File: src/rtl/sap_pkg.sv
// Shared types and sizes for the SAP-1 program/data RAM and its byte-stream loader.
package sap_pkg;

  localparam int ADDR_W = 4;
  localparam int DATA_W = 8;
  localparam int DEPTH  = 1 << ADDR_W;

  typedef logic [DATA_W-1:0] sap_word_t;
  typedef logic [ADDR_W-1:0] sap_addr_t;

  typedef enum logic [1:0] {
    RUN  = 2'd0,
    PROG = 2'd1,
    DONE = 2'd2
  } ram_state_t;

endpackage

File: src/rtl/sap_ram_loader.sv
// Loader FSM: owns the RUN/PROG/DONE state, the auto-incrementing load address and
// the valid/ready handshake, and hands a write strobe/address/data to the RAM.
//
// state | meaning
// RUN   | RAM answers the MAR; loader idle
// PROG  | accepting bytes into prog_addr, ready high
// DONE  | all DEPTH words loaded; waiting for prog_mode to drop
module sap_ram_loader
  import sap_pkg::*;
(
  input  logic       clk,
  input  logic       reset_n,
  input  logic       prog_mode,
  input  logic       prog_valid,
  input  sap_word_t  prog_data,
  output ram_state_t state,
  output logic       prog_ready,
  output logic       prog_done,
  output sap_addr_t  prog_addr,
  output logic       wr_en,
  output sap_addr_t  wr_addr,
  output sap_word_t  wr_data
);

  ram_state_t state_q, state_d;
  sap_addr_t  addr_q, addr_d;

  always_comb begin
    state_d = state_q;
    addr_d  = addr_q;
    wr_en   = 1'b0;
    case (state_q)
      RUN: begin
        if (prog_mode) begin
          state_d = PROG;
          addr_d  = '0;
        end
      end
      PROG: begin
        // Dropping prog_mode wins over a byte presented on the same edge.
        if (!prog_mode) begin
          state_d = RUN;
        end else if (prog_valid) begin
          wr_en  = 1'b1;
          addr_d = addr_q + 1'b1;
          if (addr_q == sap_addr_t'(DEPTH - 1)) state_d = DONE;
        end
      end
      DONE: begin
        if (!prog_mode) state_d = RUN;
      end
      default: state_d = RUN;
    endcase
  end

  always_ff @(posedge clk or negedge reset_n) begin
    if (!reset_n) begin
      state_q <= RUN;
      addr_q  <= '0;
    end else begin
      state_q <= state_d;
      addr_q  <= addr_d;
    end
  end

  assign state      = state_q;
  assign prog_ready = (state_q == PROG);
  assign prog_done  = (state_q == DONE);
  assign prog_addr  = addr_q;
  assign wr_addr    = addr_q;
  assign wr_data    = prog_data;

endmodule

File: src/rtl/sap_ram.sv
// SAP-1 16x8 RAM: MAR-addressed read/write in RUN, filled by the stream loader in PROG.
// Reads register the old word, so a same-address read+write returns pre-write data.
module sap_ram
  import sap_pkg::*;
(
  input  logic              clk,
  input  logic              reset_n,
  input  logic [ADDR_W-1:0] mar_address,
  input  logic              ce,
  input  logic              we,
  input  logic [DATA_W-1:0] w_bus_in,
  output logic [DATA_W-1:0] w_bus_out,
  output logic              w_bus_oe,
  input  logic              prog_mode,
  input  logic              prog_valid,
  input  logic [DATA_W-1:0] prog_data,
  output logic              prog_ready,
  output logic              prog_done,
  output logic [ADDR_W-1:0] prog_addr
);

  ram_state_t state;
  logic       ld_wr_en;
  sap_addr_t  ld_wr_addr;
  sap_word_t  ld_wr_data;

  sap_ram_loader u_loader (
    .clk        (clk),
    .reset_n    (reset_n),
    .prog_mode  (prog_mode),
    .prog_valid (prog_valid),
    .prog_data  (prog_data),
    .state      (state),
    .prog_ready (prog_ready),
    .prog_done  (prog_done),
    .prog_addr  (prog_addr),
    .wr_en      (ld_wr_en),
    .wr_addr    (ld_wr_addr),
    .wr_data    (ld_wr_data)
  );

  sap_word_t mem_q [DEPTH];
  sap_word_t mem_d [DEPTH];
  sap_word_t rdata_q, rdata_d;
  logic      oe_q, oe_d;
  logic      run_active;

  // The edge that enters PROG must not also service the MAR.
  assign run_active = (state == RUN) && !prog_mode;

  always_comb begin
    mem_d   = mem_q;
    rdata_d = rdata_q;
    oe_d    = 1'b0;
    if (run_active && ce) begin
      rdata_d = mem_q[mar_address];
      oe_d    = 1'b1;
    end
    if (ld_wr_en) begin
      mem_d[ld_wr_addr] = ld_wr_data;
    end else if (run_active && we) begin
      mem_d[mar_address] = w_bus_in;
    end
  end

  always_ff @(posedge clk or negedge reset_n) begin
    if (!reset_n) begin
      for (int i = 0; i < DEPTH; i++) mem_q[i] <= '0;
      rdata_q <= '0;
      oe_q    <= 1'b0;
    end else begin
      mem_q   <= mem_d;
      rdata_q <= rdata_d;
      oe_q    <= oe_d;
    end
  end

  assign w_bus_out = rdata_q;
  assign w_bus_oe  = oe_q;

endmodule

File: config.mk
export PLATFORM = asap7
export DESIGN_NAME = sap_ram
export DESIGN_NICKNAME = d
export VERILOG_FILES = /design/src/rtl/sap_pkg.sv /design/src/rtl/sap_ram_loader.sv /design/src/rtl/sap_ram.sv
export SDC_FILE = /design/constraint.sdc
export NUM_CORES = 1
export LEC_CHECK = 0
export BUFFER_PORTS_ARGS = -buffer_cell BUFx2_ASAP7_75t_R
export CAP_MARGIN = 30
export CORE_ASPECT_RATIO = 0.75
export CORE_MARGIN = 1
export CORE_UTILIZATION = 45
export CORNER = TC
export CTS_BUF_LIST = BUFx4_ASAP7_75t_R
export DETAILED_ROUTE_END_ITERATION = 6
export PLACE_DENSITY = 0.73
export SKIP_CTS_REPAIR_TIMING = 1
export SKIP_LAST_GASP = 1
export SLEW_MARGIN = 20
export SYNTH_ARGS = -nofsm -noshare
export SYNTH_HDL_FRONTEND = slang
export SYNTH_SLANG_ARGS = --single-unit
File: constraint.sdc
# times in ps, capacitances in fF
create_clock -name clk -period 335 [get_ports clk]
set_input_delay 50.25 -clock clk [delete_from_list [all_inputs] [get_ports clk]]
set_output_delay 50.25 -clock clk [all_outputs]
set_load 5 [all_outputs]
# Yosys cells after proc, flatten, opt, wreduce, memory -nomap -nowiden
# Cells that the tools add are included.
# totals
latch_bits	0
ram_bits	0
output_inout_bits	15
mem_bits_ro	0
elab_cells	72
ff_bits	143
mem_count	0
# classes
reduce_logical	11
eq_ne	9
mux	25
n_lt_le_gt_ge	4
bitwise	2
shift	0
n_div	0
add_sub_neg	1
multipliers	0
# ops
operator	n
$bwmux 128	2
$mux 128	2
$demux 8 s4	2
$bmux 8 s4	1
$mux 8	4
$mux 4	3
$ge 5x5->1 const B	2
$lt 5x1->1 const B	2
$mux 2	5
$not 4->5	2
$ne 2x2->1 const B	4
$pmux 4 s2	1
$reduce_and 4->1	2
$pmux 2 s3	1
$logic_and 1x1->1	5
$add 4x1->4 const B	1
$eq 4x4->1 const B	1
$mux 1	4
$reduce_bool 2->1	2
$ne 3x2->1 const B	1
$ne 3x3->1 const B	1
$eq 2x1->1 const B	1
$eq 2x2->1 const B	1
$logic_not 2->1	1
$logic_not 1->1	1

# Logic depth before layout (Yosys ltp)
# depth
depth_word	8
ltp_mapped	8
mapped_depth_nobuf	5

# Modules after synthesis
# Synthesis repeated with hierarchy kept, for this count alone.
# unflattened
cells_unflattened	912
hier_area_um2	129.981
# by_module_without_submodules
module	cells_each	instances	seq_area_each_um2	area_each_um2
sap_ram	859	1	51.934	123.653
sap_ram_loader	53	1	2.274	6.328

# Least setup slack after synthesis
# No wires, ideal clock.
# synth_path
path_kind	register to register
from	register u_loader.addr_q[1], in the netlist u_loader.prog_addr[1]
to	register mem_q[14] in the netlist's numbering
stages_incl_launch_ff	7
setup_slack_ps	41.7
synth_period_minus_slack_ps	293.3
arrival_ps	274.3
path_cell_list	DFFASRHQNx1 INVx1 AND2x2 BUFx2 AND3x1 AO22x1 AO22x2
# synth_via
elab_chain_cells	7
elab_cells_between_ends	8
cone_classes	2 x order compare; 4 x mux; 1 x bitwise; 1 x reduce/logical
# synth_lines
element	line	rtl
start: declaration	sap_ram_loader.sv:26	sap_addr_t addr_q, addr_d;
start signal: assignment	sap_ram_loader.sv:62	addr_q <= addr_d;
$not 4->5 (not written as such) (*)	sap_ram.sv:60	mem_d[ld_wr_addr] = ld_wr_data;
$ge 5x5->1 (not written as such) or $lt 5x1->1 (tied branches)	sap_ram.sv:60	
$logic_and 1x1->1 (not written as such)	sap_ram.sv:60	
$mux 8 (not written as such)	sap_ram.sv:60	
$demux 8 s4 (*)	sap_ram.sv:60	
$bwmux 128 (*)	sap_ram.sv:60	
$mux 128 (*)	sap_ram.sv:59	if (ld_wr_en) begin
end signal: assignment	sap_ram.sv:72	mem_q <= mem_d;
end: declaration	sap_ram.sv:42	sap_word_t mem_q [DEPTH];
# Mark *: on every way between the ends. The rest lies on a longest branch, timed or not.
# A chain may end at the register's enable or synchronous reset.

# Worst setup path in the final report
# layout_path
from	register u_loader.state_q[1], in the netlist u_loader.state[1]
to	register mem_q[39] in the netlist's numbering
# layout_via
elab_chain_cells	4
elab_cells_between_ends	7
cone_classes	1 x eq/ne; 2 x mux; 4 x reduce/logical
# layout_lines
element	line	rtl
start: declaration	sap_ram_loader.sv:25	ram_state_t state_q, state_d;
start signal: assignment	sap_ram_loader.sv:61	state_q <= state_d;
$logic_not 2->1	sap_ram.sv:49	assign run_active = (state == RUN) && !prog_mode;
$logic_and 1x1->1	sap_ram.sv:49	
$logic_and 1x1->1	sap_ram.sv:61	end else if (run_active && we) begin
$reduce_bool 2->1 (no source line)	n/a	
# Several ways; a longest one is shown, not always the timed one.

==> results.tsv <==
stage	metric	value	unit
finish	layout cell share with drive strength beyond 1	33.1	%
power	share of power burned in combinational logic	30.7	%
cts	CTS sink count	143	
placement	post-DP HPWL	2280	um
drt	DR iter-0 viols	428	
finish	fin nets	1089	
finish	Seq. cell area	54.2	um^2
finish	Fill cells	1435	
critical_path	Setup CP Type	flop to flop	
grt	largest net degree at the start of global routing	54	
floorplan	area of the core	285	um^2
grt	first-pass GRT wire length	5090	um
floorplan	chip width	21.6	um
drt	DRC	0	
flow_run	max cap viols	0	
timing	Final setup viols	0	
floorplan	I/O pins	41	
floorplan	full die area	361	um^2
power	Seq pwr share	45.4	%
status	status	finished, final reports clean	
power	cell internal pwr	829	uW
finish	area of the multi-input gates	62.4	um^2
critical_path	Critical Path Fanout Max	16	
cts	CTS Root Cell	BUFx4	
timing	Final Hold Vio Count	0	
drt	Avg Vias per Cell	8.88	
critical_path	Worst EP required	394	ps
floorplan	starting density of the core	45.5	%
placement	I/O Buffers	40	
synth	Seq cells post-synth	143	
grt	vias in the first global route	8623	
timing	fin crit share	98.4	%
floorplan	die span in y	16.7	um
power	Peak VDD IR	2.90	mV
power	Total Power	1280	uW
timing	Max Freq	3030	MHz
grt	grt ovf	0	
finish	ant diodes	0	
critical_path	crit path launch type	flop	
min_path	HP Class	input port to async pin	
critical_path	Worst Path Arrival	389	ps
timing	post-layout min period	330	ps
power	Pwr per Cell Area	9030	mW/mm^2
critical_path	FF-to-FF path depth	5	
synth	Post-synth ARST share	100	%
synth	Post-synth top cells	146 x INVx1, 143 x DFFASRHQNx1, 120 x AO22x2	
critical_path	Setup crit end kind	flop	
cts	latest clock arrival within the worst-skew pair	78	ps
power	clock network power share	23.9	%
drt	drt first pass iters	6	
finish	Finished Cell Area	142	um^2
synth	Synth area leader	DFFASRHQNx1	
synth	Synth Area per Inst	0.144	um^2
cts	CTS tree	done	
synth	warnings from Yosys	1	
timing	clk_skew	6.77	ps
floorplan	Cell Rows	54	
power	leak pwr	0.0944	uW
drt	Routed WL	3460	um
synth	distinct cell type count after synthesis	37	
grt	global-route usage over all layers	11.5	%
synth	ys flop type	DFFASRHQNx1	
placement	dpl cell area	139	um^2
finish	area grow syn2layout	9.68	%
synth	post-synthesis sequential area ratio	41.8	%
synth	Mapped Area	130	um^2
timing	Max Slew Vio Count	0	
cts	Reg clk slew, reported paths	28	ps
timing	setup TNS	0	ps
synth	top cells by area, synth	DFFASRHQNx1 42%, AO22x2 13%, AO32x1 7.6%, OA211x2 5.0%, INVx1 4.9%	
timing	Slew headroom	30.8	%
synth	Synth top area share	41.8	%
power	Sw Ratio	35.5	%
drt	drt wl/cell	2.92	um
placement	Final Wtd Congestion	0.595	
timing	RSZ-0062 raised after global routing	false	
cts	Bufs on Longest Clock Path	2	
drt	via count	10500	
timing	Worst Tran Pin Value	221	ps
power	sw power	456	uW
cts	total CTS buffers	17	
cts	CTS H-tree depth	4	
synth	synthesized instance count	903	
synth	count leader, synth	INVx1	
drt	DRT antenna net count	0	
state kept, by name, indices dropped and copies added (netlist names):
signal              count
u_loader.state          2
w_bus_out               8
mem_q                 128
w_bus_oe                1
u_loader.prog_addr      4
worst paths after layout:
| kind | startpoint | endpoint | slack [ps] |
|---|---|---|---|
| worst max-delay path | u_loader.state[1] | mem_q[39] | 5 |
| worst min-delay path | reset_n | mem_q[117] | 1 |
| worst max register to register | u_loader.state[1] | mem_q[39] | 5 |
| worst min register to register | mem_q[46] | mem_q[46] | 67 |
| max in group asynchronous | reset_n | mem_q[8] | 240 |
| min in group clk | prog_mode | u_loader.state[1] | 5 |
layout make-up:
type / instances / share of cell area, %
Sequential cell: 143 / 38.1
Timing Repair Buffer: 76 / 4.87
Clock inverter: 12 / 0.615
Multi-Input combinational cell: 534 / 43.9
Inverter: 148 / 4.57
Tie cell: 143 / 4.40
Tap cell: 108 / 2.21
Clock buffer: 19 / 1.36
power by group through the flow:
stage | Combinational [uW] | Sequential, uW | Clock [uW]
2_1_floorplan | 325 | 583 | 0
3_3_place_gp | 384 | 592 | 0
3_5_place_dp | 387 | 593 | 0
4_1_cts | 388 | 582 | 305
5_1_grt | 410 | 587 | 320
6_report | 394 | 583 | 308
metrics by stage:
stage / instances / setup WS, ps / hold slack, ps / utilization [%]
2_1_floorplan: 1045 / 41.7 / 29.1 / -
3_3_place_gp: 1151 / 22.3 / 67.1 / 48.9
3_5_place_dp: 1151 / 20.1 / 67.5 / 48.9
6_report: 1183 / 5.19 / 1.48 / 49.9
5_1_grt: 1183 / 0.0982 / 1.40 / 49.9
4_1_cts: 1182 / 13.6 / -6.26 / 49.9
worst max-delay path: stages (launching register included):
cell	delay (ps)
DFFASRHQNx1	93
NAND2x2	22
OR3x2	62
AND4x1	48
OAI21x1	44
AO22x2	36
per-layer routing:
metal	track usage, %	share of wire [%]	up-vias	wire length, um
M1	-	-	3529	-
M2	30.8	36	5771	1230
M3	20.5	45	1132	1540
M4	3.98	18	66	633
M5	1.61	1.4	2	47
M6	0	0	0	0
M7	0	0	-	0
cells in the final DEF (no fill, tap or decap), drive strengths merged, types with 8 or more instances in the layout:
master	netlist	routed
AO22	161	161
BUF	77	95
AND4	9	9
AO21	32	32
AND2	19	19
AND3	20	20
INV	148	160
AO221	8	8
OR4	8	8
AO32	84	84
OA21	28	28
OA211	56	56
TIEHI	1	143
DFFASRHQN	143	143
OAI21	11	11
NAND2	62	62
NOR2	22	22
kinds of logic (layout without fill, tap and decap cells):
logic type	Yosys count	after routing	share of synthesized area [%]
other cells	1	143	0.0337
flops	143	143	41.8
compound gates	385	385	37.2
simple gates	149	149	10.9
buf+inv	225	255	10.1
(Power assumes the default switching activity.)
